## src/rtl/ts_channel_switch_ctrl.sv

```systemverilog
// -----------------------------------------------------------------------------
// ts_channel_switch_ctrl
//
// Purpose:
//   Packet-aware channel selection controller for the 4-input MPEG-TS mux
//   that feeds the async FIFO (clk2 domain). Once per evaluation window it
//   ranks the four channels by their packet-loss increment and may request a
//   switch to the best one. Switches are only performed on 188-byte packet
//   boundaries, and every packet written to the FIFO starts with a sync byte.
//
// Ports:
//   clk2          in   1    main clock
//   rst           in   1    synchronous active-high reset
//   valid_in      in   4    per-channel byte valid
//   sync_in       in   4    per-channel sync-byte flag (qualified by valid_in)
//   err_count     in   128  four 32-bit cumulative loss counters, ch n at [32n+31:32n]
//   fifo_full     in   1    FIFO full flag (write side)
//   mux_ctrl      out  2    selected channel (registered)
//   w_en          out  1    FIFO write enable (combinational)
//   state_o       out  2    0 = ALIGN, 1 = RUN, 2 = DRAIN
//   switch_count  out  16   completed switches, saturating
//   drop_count    out  16   bytes lost to fifo_full, saturating
// -----------------------------------------------------------------------------
module ts_channel_switch_ctrl #(
  parameter int unsigned PKT_LEN     = 188,
  parameter int unsigned WINDOW      = 27000,
  parameter int unsigned HYST        = 2,
  parameter int unsigned HOLDOFF_WIN = 4
) (
  input  logic         clk2,
  input  logic         rst,
  input  logic [3:0]   valid_in,
  input  logic [3:0]   sync_in,
  input  logic [127:0] err_count,
  input  logic         fifo_full,
  output logic [1:0]   mux_ctrl,
  output logic         w_en,
  output logic [1:0]   state_o,
  output logic [15:0]  switch_count,
  output logic [15:0]  drop_count
);

  localparam int unsigned NCH    = 4;
  localparam int unsigned ERR_W  = 32;
  localparam int unsigned CNT_W  = 16;
  localparam int unsigned IDX_W  = (PKT_LEN > 2) ? $clog2(PKT_LEN) : 1;
  localparam int unsigned CUR_W  = IDX_W + 1;
  localparam int unsigned WIN_W  = (WINDOW > 2) ? $clog2(WINDOW) : 1;
  localparam int unsigned HOLD_W = (HOLDOFF_WIN > 0) ? $clog2(HOLDOFF_WIN + 1) : 1;

  typedef enum logic [1:0] {
    ST_ALIGN = 2'd0,
    ST_RUN   = 2'd1,
    ST_DRAIN = 2'd2
  } state_e;

  // ---------------------------------------------------------------------------
  // State
  // ---------------------------------------------------------------------------
  state_e            state_q, state_d;
  logic [1:0]        mux_q, mux_d;
  logic [1:0]        target_q, target_d;
  logic [IDX_W-1:0]  idx_q, idx_d;
  logic [WIN_W-1:0]  win_q, win_d;
  logic [HOLD_W-1:0] hold_q, hold_d;
  logic [CNT_W-1:0]  sw_cnt_q, sw_cnt_d;
  logic [CNT_W-1:0]  drop_q, drop_d;
  logic [ERR_W-1:0]  prev_q [NCH];

  // ---------------------------------------------------------------------------
  // Selected-channel byte tracking
  // ---------------------------------------------------------------------------
  logic             v;
  logic             y;
  logic [CUR_W-1:0] idx_inc;
  logic [CUR_W-1:0] cur;
  logic             pkt_end;

  assign v       = valid_in[mux_q];
  assign y       = sync_in[mux_q] & v;
  assign idx_inc = CUR_W'(idx_q) + CUR_W'(1);
  // Position of the byte presented this cycle within its packet.
  assign cur     = y ? '0 : idx_inc;
  assign pkt_end = v & ~y & (cur == CUR_W'(PKT_LEN - 1));

  // ---------------------------------------------------------------------------
  // Window counter
  // ---------------------------------------------------------------------------
  logic win_end;

  assign win_end = (win_q == WIN_W'(WINDOW - 1));
  assign win_d   = win_end ? '0 : (win_q + WIN_W'(1));

  // ---------------------------------------------------------------------------
  // Per-window loss ranking; modular subtraction absorbs counter wrap-around
  // ---------------------------------------------------------------------------
  logic [ERR_W-1:0] delta [NCH];
  logic [1:0]       best;

  always_comb begin
    for (int n = 0; n < NCH; n++) begin
      delta[n] = err_count[ERR_W*n +: ERR_W] - prev_q[n];
    end
    // Strict less-than keeps ties on the lowest index.
    best = 2'd0;
    for (int n = 1; n < NCH; n++) begin
      if (delta[n] < delta[best]) begin
        best = 2'(n);
      end
    end
  end

  logic [ERR_W-1:0] d_sel;
  logic [ERR_W-1:0] d_best;
  logic [ERR_W-1:0] margin;
  logic             sw_req;

  assign d_sel  = delta[mux_q];
  assign d_best = delta[best];
  assign margin = d_sel - d_best;
  // Decision only in RUN with holdoff expired and a clear advantage.
  assign sw_req = win_end
                & (state_q == ST_RUN)
                & (hold_q == '0)
                & (best != mux_q)
                & (d_sel > d_best)
                & (margin > ERR_W'(HYST));

  // ---------------------------------------------------------------------------
  // FSM next-state and write qualification
  // ---------------------------------------------------------------------------
  logic wr_raw;   // write enable before fifo_full gating
  logic sw_done;  // switch completes at the next edge

  always_comb begin
    state_d  = state_q;
    mux_d    = mux_q;
    target_d = target_q;
    wr_raw   = 1'b0;
    sw_done  = 1'b0;
    unique case (state_q)
      ST_ALIGN: begin
        // Only a sync byte may start a packet in the FIFO.
        wr_raw = y;
        if (y) begin
          state_d = ST_RUN;
        end
      end
      ST_RUN: begin
        wr_raw = v;
        if (sw_req) begin
          target_d = best;
          state_d  = ST_DRAIN;
        end
      end
      ST_DRAIN: begin
        // Finish the current packet; an early sync ends it without writing.
        wr_raw = v & ~y;
        if (pkt_end | y) begin
          sw_done = 1'b1;
          mux_d   = target_q;
          state_d = ST_ALIGN;
        end
      end
      default: begin
        state_d = ST_ALIGN;
      end
    endcase
  end

  // ---------------------------------------------------------------------------
  // Index, holdoff and statistics next-state
  // ---------------------------------------------------------------------------
  always_comb begin
    idx_d    = idx_q;
    hold_d   = hold_q;
    sw_cnt_d = sw_cnt_q;
    drop_d   = drop_q;

    // Index follows arriving bytes regardless of FIFO state.
    if (sw_done) begin
      idx_d = '0;
    end else if (y) begin
      idx_d = '0;
    end else if (v) begin
      if (idx_inc >= CUR_W'(PKT_LEN - 1)) begin
        idx_d = IDX_W'(PKT_LEN - 1);
      end else begin
        idx_d = idx_inc[IDX_W-1:0];
      end
    end

    if (sw_done) begin
      hold_d = HOLD_W'(HOLDOFF_WIN);
    end else if (win_end && (hold_q != '0)) begin
      hold_d = hold_q - HOLD_W'(1);
    end

    if (sw_done && (sw_cnt_q != '1)) begin
      sw_cnt_d = sw_cnt_q + CNT_W'(1);
    end

    if (fifo_full && wr_raw && (drop_q != '1)) begin
      drop_d = drop_q + CNT_W'(1);
    end
  end

  // ---------------------------------------------------------------------------
  // Registers
  // ---------------------------------------------------------------------------
  always_ff @(posedge clk2) begin
    if (rst) begin
      state_q  <= ST_ALIGN;
      mux_q    <= '0;
      target_q <= '0;
      idx_q    <= '0;
      win_q    <= '0;
      hold_q   <= '0;
      sw_cnt_q <= '0;
      drop_q   <= '0;
      for (int n = 0; n < NCH; n++) begin
        prev_q[n] <= '0;
      end
    end else begin
      state_q  <= state_d;
      mux_q    <= mux_d;
      target_q <= target_d;
      idx_q    <= idx_d;
      win_q    <= win_d;
      hold_q   <= hold_d;
      sw_cnt_q <= sw_cnt_d;
      drop_q   <= drop_d;
      // Snapshot is taken every window, whatever the FSM state.
      if (win_end) begin
        for (int n = 0; n < NCH; n++) begin
          prev_q[n] <= err_count[ERR_W*n +: ERR_W];
        end
      end
    end
  end

  // ---------------------------------------------------------------------------
  // Outputs
  // ---------------------------------------------------------------------------
  assign mux_ctrl     = mux_q;
  assign state_o      = state_q;
  assign switch_count = sw_cnt_q;
  assign drop_count   = drop_q;
  assign w_en         = wr_raw & ~fifo_full;

endmodule

```

## config.mk

```make
export PLATFORM = ihp-sg13g2
export DESIGN_NAME = ts_channel_switch_ctrl
export DESIGN_NICKNAME = d
export VERILOG_FILES = /design/src/rtl/ts_channel_switch_ctrl.sv
export SDC_FILE = /design/constraint.sdc
export NUM_CORES = 1
export LEC_CHECK = 0
export ABC_CLOCK_PERIOD_IN_PS = 13600
export BUFFER_PORTS_ARGS = -buffer_cell sg13g2_buf_2
export CAP_MARGIN = 20
export CORE_MARGIN = 17
export CORE_UTILIZATION = 65
export DETAILED_ROUTE_END_ITERATION = 10
export GPL_TIMING_DRIVEN = 0
export PLACE_DENSITY = 0.92
export SLEW_MARGIN = 20
export SYNTH_ARGS = -nofsm -noshare
export SYNTH_HDL_FRONTEND = slang
export SYNTH_SLANG_ARGS = --single-unit
```

## constraint.sdc

```tcl
create_clock -name clk2 -period 13.6 [get_ports clk2]
set_input_delay 2.72 -clock clk2 [delete_from_list [all_inputs] [get_ports clk2]]
set_output_delay 2.72 -clock clk2 [all_outputs]
set_load 0.02 [all_outputs]
```

# ---- Word level (Yosys, flattened, before mapping)
# Memories as Yosys holds them, arrays and structs flattened.
# Cells that the tools add are included.
dict set report totals {
  regBits 64
  mem_bits_rw 128
  wordCells 114
  memories 1
}
# memory words word_bits rd rd_clocked_by_memory_dff write_ports line
set mem_list {}
lappend mem_list {prev_q 4 32 4 0 4 68} ;# logic [ERR_W-1:0] prev_q [NCH];
dict set report op_classes {
  add_sub_neg 10
  order_cmp 11
  n_eq_ne 10
  mux 39
  bitwise_logic 20
  n_reduce_logical 14
}
# operator count
set op_table {}
lappend op_table {{$mux W32} 12}
lappend op_table {{$bmux W32 S2} 4}
lappend op_table {{$sub A32 B32 Y32} 5}
lappend op_table {{$lt A32 B32 Y1} 3}
lappend op_table {{$add A16 B1 Y16 const B} 2}
lappend op_table {{$gt A32 B2 Y1 const B} 1}
lappend op_table {{$gt A32 B32 Y1} 1}
lappend op_table {{$ne A16 B16 Y1 const B} 2}
lappend op_table {{$add A15 B1 Y15 const B} 1}
lappend op_table {{$eq A15 B15 Y1 const B} 1}
lappend op_table {{$ge A3 B3 Y1 const B} 4}
lappend op_table {{$not A2 Y3} 4}
lappend op_table {{$mux W1} 10}
lappend op_table {{$mux W2} 5}
lappend op_table {{$add A8 B1 Y9 const B} 1}
lappend op_table {{$and A1 B1 Y1} 9}
lappend op_table {{$eq A9 B8 Y1 const B} 1}
lappend op_table {{$ge A9 B8 Y1 const B} 1}
lappend op_table {{$mux W9} 1}
lappend op_table {{$mux W8} 1}
lappend op_table {{$mux W3} 2}
lappend op_table {{$ne A2 B2 Y1 const B} 3}
lappend op_table {{$pmux W2 S3} 1}
lappend op_table {{$or A1 B1 Y1} 5}
lappend op_table {{17 further kinds} 24}

# ---- Logic depth before layout (Yosys ltp)
# Gate-level depths: netlist of run 1.
# An unclocked memory read counts as a cell.
dict set report depth {
  ltp_word 25
  ltp_mapped 63
  ltp_nobuf 39
}

# ---- Least setup slack after synthesis of run 1
# OpenSTA, ideal clock, no wires.
dict set report synth_path {
  kind {input port to flip-flop}
  startpoint {input err_count[0]}
  endpoint {register target_q[1]}
  t_arrival_ns 9.230
  path_slack_ns 4.245
  path_stages 59
  n_path_buf 20
  path_cell_list {buf_4 > nor2b_1 > buf_4 > a21o_2 > o21ai_1 > buf_4 > a221oi_1 > buf_4 > or4_1 > buf_4 > and4_1 > buf_2 > a221oi_1 > buf_2 > a221oi_1 > xnor2_1 > xnor2_1 > and3_1 > [... 23 more ...] > mux2_1 > a221oi_1 > buf_4 > a221oi_1 > or2_1 > buf_4 > a221oi_1 > buf_2 > a21oi_2 > mux2_1 > and4_1 > nand4_1 > nor4_1 > nand3b_1 > a221oi_1 > buf_4 > o21ai_1 > a21oi_2}
}
dict set report synth_between {
  elab_chain_len 23
}
# item line
set synth_lines {}
lappend synth_lines {{start, declared} 34} ;# input logic [127:0] err_count,
lappend synth_lines {{$sub A32 B32 Y32 (*)} 102} ;# delta[n] = err_count[ERR_W*n +: ERR_W] - prev_q[n];
lappend synth_lines {{$lt A32 B32 Y1} 107} ;# if (delta[n] < delta[best]) begin
lappend synth_lines {{$mux W1} 107}
lappend synth_lines {{$not A2 Y3 (not written as such)} 107}
lappend synth_lines {{$bmux W32 S2} 107}
lappend synth_lines {{$mux W32 (not written as such) (2 in a row)} 107}
lappend synth_lines {{$lt A32 B32 Y1} 107}
lappend synth_lines {{$mux W2} 107}
lappend synth_lines {{[... 5 more ...]} n/a}
lappend synth_lines {{$mux W2} 107}
lappend synth_lines {{$not A2 Y3 (not written as such)} 119} ;# assign d_best = delta[best];
lappend synth_lines {{$bmux W32 S2} 119}
lappend synth_lines {{$mux W32 (not written as such) (2 in a row)} 119}
lappend synth_lines {{$sub A32 B32 Y32 / $gt A32 B32 Y1 (equally long branches)} {120, 126}}
lappend synth_lines {{$gt A32 B2 Y1 / $and A1 B1 Y1 (equally long branches)} {127, 126}}
lappend synth_lines {{$and A1 B1 Y1} 127} ;# & (margin > ERR_W'(HYST));
lappend synth_lines {{$reduce_and A2 Y1 (no source line)} n/a}
lappend synth_lines {{end signal, assigned} 227} ;# target_q <= target_d;
lappend synth_lines {{end, declared} 62} ;# logic [1:0] target_q, target_d;
# Mark *: on every way between the ends. The rest lies on a longest branch, timed or not. The select of a mux whose other input is x is not followed.
# A chain may end at the register's enable or synchronous reset.

# ---- Worst setup path in the final report of run 1
# Same ends and word-level chain as after synthesis.

==> results.txt, run 1 <==
The flow ran to the end, but the final reports show violations. The checks that failed: fanout limit. STA classifies the critical path startpoint as an input port.

The initial cell density of the core came out at 0.660. The number of failing hold endpoints at the final stage was 0. The register bit total from synthesis is 192. The floorplan has 70 rows. The worst min-delay path startpoint is target_q[1]. The CTS H-tree depth came out at 5. The critical path contains buffers and inverters numbering 32 combined. For this design, the sink count on the clock tree is 192.

The area growth from synthesis to layout is 9.54%. The final count of pins violating max slew came out at 0. The final global-route overflow total is 0. The setup TNS came out at 0 ns. In this run the clock root is driven by a sg13g2_buf_8. STA puts the critical path data arrival time at 13.26 ns.

The number of antenna repair diodes is 0. In this run the worst setup path begins at err_count[0]. The category of cells accounting for the largest share of critical-path delay is buffers and inverters. Counting cells, the worst reg-to-reg path comes to 68. The number of antenna violations at the first check in global routing came to 1. The synthesized area per cell came out at 11.6 um^2. The congestion estimate from routability-driven global placement came to 0.632. The number of iterations in the first detailed-routing pass came out at 5. The worst pin sits at a relative slew slack of 0.769. The critical path is of the input port to register type. The worst min-delay path endpoint is mux_ctrl[1].

The number of placed I/O pins is 176. The antenna violation net count after detailed routing came out at 0. The most common cell in the synthesized netlist is sg13g2_nand2_1.

Dividing the detail-routed via count by the number of cells gives 6.59. After synthesis, the cell types taking the most area are sg13g2_dfrbpq_1, sg13g2_nand2_1, sg13g2_a21oi_1. At the pin with the least slew margin, the transition time is 0.578 ns. Of the cells placed in the final design, the portion with a size suffix greater than 1 is 0.0704. Clock-pin slew was measured on the worst setup and hold paths at 0.03 ns. The die span in y is 302 um. The synthesized netlist occupies a cell area of 46800 um^2. The wire length after detailed routing came out at 116000 um. Of the post-synthesis cell area, the dominant cell type holds 0.201. The master of the slowest instance on the critical path is sg13g2_nand3b_1. The detailed router's first-iteration violation count is 2580.

The maximum buffer depth of the clock tree came out at 3. The startpoint of the worst-slack reg-to-reg timing path is prev_q[0][0]. The total area inside the core boundary comes to 70900 um^2. The required time of the worst setup path came out at 13.85 ns. The power per standard cell area came out at 38.7 nW/um^2. The max-fanout violation count is 1.

The count of maximum capacitance violations is 0. The period utilization came out at 0.956. The sum of internal, switching and leakage power came out at 1.98 mW.

TritonCTS built the clock tree. The top cell type by total area after synthesis is sg13g2_dfrbpq_1. The number of warning messages in the yosys log is 1. The maximum operating frequency is 76.9 MHz. The count of cell types in the netlist is 41. In this run the critical register-to-register path is captured at target_q[1]. The average wire per standard cell came out at 26.0 um. The combined global-route utilization of all metal layers came out at 0.163. After legalization and detailed placement, the total HPWL measured 94900 um. The commonest cells after synthesis are sg13g2_nand2_1, sg13g2_buf_1, sg13g2_a21oi_1. The wire length of the first global-routing pass is 178000 um. The insertion delay to the later sink of the worst-skew pair is 0.39 ns.

The worst hold slack after final layout is 0.292 ns. The count of buffers added on input and output ports is 88. The depth of the worst hold-timing path came out at 2. Including well taps, the total number of placed cells is 4422.

Summed over all cells, the static leakage comes to 1480 nW. The cell count after synthesis is 4041. In the synthesized netlist the dominant register cell turns out to be sg13g2_dfrbpq_1. The delay of the slowest cell on the worst path is 0.31 ns. The number of well-tap cells placed came out at 0. The final route contains 29500 vias. The die outline width came out at 302 um. The filler-free cell count of the finished design came out at 4474. The number of setup violations in the final report is 0. The pin count of the biggest net entering global routing came out at 17. The full die area came out at 91400 um^2. The critical path endpoint category is a register. The top fanout value on the critical path came out at 8. The number of clock buffers added by TritonCTS is 49. Across the VDD grid, the largest voltage drop is 1.25 mV. The classification of the worst-slack hold path is register to register. The total number of nets in the final design is 4615. The clock arrives with 0.0196 ns of skew. In the routed design, unresolved DRC markers number 0. The number of global-route vias before repair is 27000. Setup repair after global routing left no endpoint under its margin. Subtracting the final worst setup slack from the clock period gives 13.01 ns. The portion of the post-synthesis area used by sequential elements came out at 0.201. In this run the register-to-register setup slack is 2.71 ns. The final design utilization came out at 0.724.
sequential cells by signal, summed over array words and instances, names as in the netlist:
name,flops
drop_count,16
hold_q,3
idx_q,8
mux_ctrl,2
prev_q,128
state_o,2
switch_count,16
target_q,2
win_q,15
through the flow:
step | setup slack (ns) | instance area (um^2)
6_report | 0.592 | 51300
3_3_place_gp | 2.29 | 49000
5_1_grt | 0.134 | 51300
2_1_floorplan | 4.25 | 48200
4_1_cts | 0.624 | 51200
3_5_place_dp | 0.259 | 49700
worst register-to-register path: cells and delay by family, from the launching register on:
family,cells,stage delay (ns)
xor+xnor,1,0.11
mux,1,0.23
compound gates,18,2.51
flops,1,0.19
simple gates,17,3.06
buf+inv,31,4.65
kinds of logic (layout without fill, tap and decap cells):
group,after synthesis,in the layout,synth area share
xor+xnor,307,307,0.0952
simple gates,1808,1808,0.334
mux,100,100,0.0499
other cells,1,192,0.000155
compound gates,881,881,0.193
flops,192,192,0.201
buf+inv,752,994,0.127
per-layer routing:
layer	GRT usage	wire, um	vias to the layer above	share of wire
Metal4	0.0201	12800	106	0.11
Metal1	-	-	14300	-
Metal5	0.00306	1550	-	0.013
Metal2	0.395	53500	13200	0.46
Metal3	0.250	48600	1895	0.42
cells in the final DEF (no fill, tap or decap), types with 35 or more instances in the layout:
cell | netlist | layout
sg13g2_a22oi_1 | 51 | 51
sg13g2_xor2_1 | 100 | 100
sg13g2_tiehi | 1 | 192
sg13g2_nor4_1 | 46 | 45
sg13g2_or2_1 | 48 | 48
sg13g2_nand2_1 | 570 | 570
sg13g2_xnor2_1 | 207 | 207
sg13g2_nand4_1 | 67 | 67
sg13g2_a21o_1 | 65 | 65
sg13g2_buf_2 | 85 | 175
sg13g2_buf_8 | 17 | 50
sg13g2_nor3_1 | 95 | 95
sg13g2_nor2_1 | 336 | 336
sg13g2_nand2b_1 | 174 | 174
sg13g2_buf_4 | 35 | 35
sg13g2_o21ai_1 | 292 | 292
sg13g2_nand3_1 | 122 | 122
sg13g2_inv_1 | 189 | 189
sg13g2_buf_1 | 422 | 525
sg13g2_and2_1 | 80 | 80
sg13g2_a221oi_1 | 119 | 119
sg13g2_mux2_1 | 73 | 73
sg13g2_dfrbpq_1 | 192 | 192
sg13g2_a21oi_1 | 341 | 341
sg13g2_nor2b_1 | 134 | 134
repair_timing:
item                       CTS  global route
setup buffers                0             3
setup endpoints to repair    0             4
gates resized for setup      0             2
hold buffers                 0             0
where the power goes:
part | switching (mW) | internal (mW) | total, mW
logic | 0.400 | 0.277 | 0.678
registers | 0.000626 | 0.766 | 0.767
clock network | 0.190 | 0.350 | 0.540
final cells by class:
| type | count | area (um^2) |
|---|---|---|
| buffer | 563 | 4920 |
| clock buffer | 49 | 1500 |
| fill | 3559 | 19600 |
| inverter | 189 | 1030 |
| multi-input combinational | 3096 | 31500 |
| sequential | 192 | 9410 |
| tie | 192 | 1390 |
| timing repair buffer | 193 | 1560 |
worst max path at each step:
stage	to	depth (start not counted)
4_1_cts	target_q[1]	67
6_report	target_q[1]	68
3_3_place_gp	target_q[0]	57
2_1_floorplan	target_q[1]	59
5_1_grt	target_q[1]	69
3_5_place_dp	target_q[0]	67
Power figures use the tool's default switching activity.
==> run 2, diff against run 1 <==
--- a/config.mk
+++ b/config.mk
@@ -13,6 +13,7 @@
 export DETAILED_ROUTE_END_ITERATION = 10
 export GPL_TIMING_DRIVEN = 0
 export PLACE_DENSITY = 0.92
+export REMOVE_ABC_BUFFERS = 1
 export SLEW_MARGIN = 20
 export SYNTH_ARGS = -nofsm -noshare
 export SYNTH_HDL_FRONTEND = slang
==> results.txt, run 2 (synthesis results as in run 1) <==
The number of antenna repair diodes came out at 0. The relative slew slack came out at 0.788. The clock transition at the registers of the reported paths came out at 0.03 ns. The minimum clock period is 13.09 ns.

The leakage power of the design is 1660 nW. The length of routed wiring on Metal2 came out at 48000 um. The clock sink total is 192. The final count of pins violating max slew came out at 0.

The average wire per standard cell is 25.2 um. The pin count of the biggest net entering global routing is 17. The buffer type at the clock tree root is sg13g2_buf_8.

In the layout the commonest cells are sg13g2_nand2_1, sg13g2_a21oi_1, sg13g2_nor2_1, sg13g2_o21ai_1, sg13g2_xnor2_1. The initial cell density of the core came out at 0.660. The number of buffer cells added on primary ports came out at 175.

The worst hold path belongs to the class register to register. The final reports fail on fanout limit. In the global route stage, overall resource usage came out at 0.143. The count of maximum capacitance violations is 0. Summed over all nets, wire length on Metal3 after detailed routing comes to 44300 um. The insertion delay to the later sink of the worst-skew pair came out at 0.39 ns.

The number of well-tap cells placed came out at 0. The register with the highest flop count is prev_q. For this block, the routed nets add up to 102000 um of wire. The maximum ir drop on the vdd rail is 2.23 mV. The number of clock buffers inserted by TritonCTS is 49. The power per standard cell area came out at 39.8 nW/um^2.

The floorplan has 70 rows. The congestion estimate from routability-driven global placement came to 0.532. The number of failing hold endpoints at the final stage came to 0.

The sum of internal, switching and leakage power came out at 1.89 mW. No sink is reached through more buffers than the 3 on the longest clock path. The uppermost layer routed is Metal5. Compared with the post-synthesis result, the final layout area differs by 1.64%.

The wire length of the first global-routing pass came out at 159000 um. The delay of the slowest cell on the worst path is 0.42 ns. The number of antenna violations at the first check in global routing is 0. The hold buffer count at cts is 0. The worst hold slack after final layout came out at 0.295 ns. The required time of the worst setup path came out at 13.87 ns. The total number of nets in the final design came out at 4199. The number of iterations in the first detailed-routing pass is 5.

For the worst setup path, the data arrival time is 13.35 ns. The die span in y came out at 302 um. The library cell used most frequently in the layout, excluding fill and tap cells, is sg13g2_nand2_1. The maximum operating frequency is 76.4 MHz.

The final clock skew is 0.0129 ns. The number of DRC violations after detailed routing came out at 0. The number of vias per cell came out at 6.70.

The kind of critical path is input port to register. The kind of start point of the critical path is an input port. The final HPWL from detailed placement is 84100 um.

For this block, the initial DRC count from the detailed router was 2397. The critical path endpoint category is a register. The final global-route overflow total is 0. The core box area is 70900 um^2. The number of global-route vias before repair came out at 25000. Setup repair after global routing left no endpoint under its margin.

The number of placed I/O pins came out at 176. Once placement completed, the tool counted placed cells totaling 4006. The die outline width came out at 302 um. Dividing the final minimum period by the clock period gives 0.962. The routed length on Metal4 came out at 9920 um. TritonCTS built the clock tree.

The actual transition at the worst max-transition pin is 0.532 ns. The number of setup violations in the final report came out at 0. The max-fanout violation count came to 1. The antenna violation net count after detailed routing is 0. The flow ran to the end, but the final reports show violations. The top fanout value on the critical path came out at 8.

Across all layers, the routed design uses 27200 vias. The finished layout holds 4058 standard cells, fillers aside. The number of flip-flops in the largest register is 128. The full die area came out at 91400 um^2. The master of the slowest instance on the critical path is sg13g2_a221oi_1. The CTS H-tree depth is 5. The proportion of layout cells with a drive suffix above 1 is 0.0643.
==> run 2: cell types whose count changed in the layout (fill, tap and decap cells not counted) <==
cell           change
sg13g2_buf_1     -362
sg13g2_nor4_1      +1
sg13g2_nor3_2      +1
sg13g2_nor4_2      -1
sg13g2_buf_8      -17
sg13g2_buf_4      -34
sg13g2_buf_16      -4
sg13g2_nor3_1      -1
sg13g2_buf_2       +1
==> run 2: power by group <==
part           internal [mW]  total [mW]  switching [mW]
clock                  0.350       0.541           0.190
sequential             0.766       0.767         0.00107
combinational          0.225       0.586           0.360
total                   1.34        1.89           0.551
==> run 2: layout make-up <==
class	instances	area, um^2
timing repair buffer	340	2790
sequential	192	9410
clock buffer	49	1500
multi-input combinational	3096	31500
fill	3754	23300
inverter	189	1030
tie	192	1390
==> run 2: routing by layer <==
layer	vias to the layer above	track usage
Metal4	31	0.0148
Metal1	13400	-
Metal2	12300	0.346
Metal5	-	0
Metal3	1376	0.223
==> run 2: path summary, 6_finish.rpt <==
path / cells past startpoint / to / slack (ns) / startpoint
worst min register to register: 2 / mux_ctrl[0] / 0.30 / target_q[0]
worst max register to register: 50 / target_q[1] / 2.67 / prev_q[0][0]
worst max-delay path: 51 / target_q[1] / 0.51 / err_count[0]
worst min-delay path: 2 / mux_ctrl[0] / 0.30 / target_q[0]
==> run 2: worst max-delay path, delay by kind of cell <==
kind                   cells  cell delay, ns
AND/OR/NAND/NOR           14            2.56
AO/OA/AOI/OAI             19            4.40
buffers and inverters     12            2.31
XOR/XNOR                   2            0.51
multiplexers               4            0.84
==> run 2: stage by stage <==
step | util | area (um^2) | setup slack [ns] | TNS (ns)
floorplan | - | 43300 | 2.37 | 0
global placement | 0.633 | 44900 | -1.01 | -3.87
detailed placement | 0.650 | 46000 | -0.0502 | -0.101
CTS | 0.671 | 47500 | 0.362 | 0
global route | 0.671 | 47600 | 0.0504 | 0
finish | 0.671 | 47600 | 0.512 | 0
==> run 2: timing repair <==
item	4_1_cts	5_1_grt
setup buffers	0	3
gates resized for setup	0	1
endpoints found under the setup margin	0	4
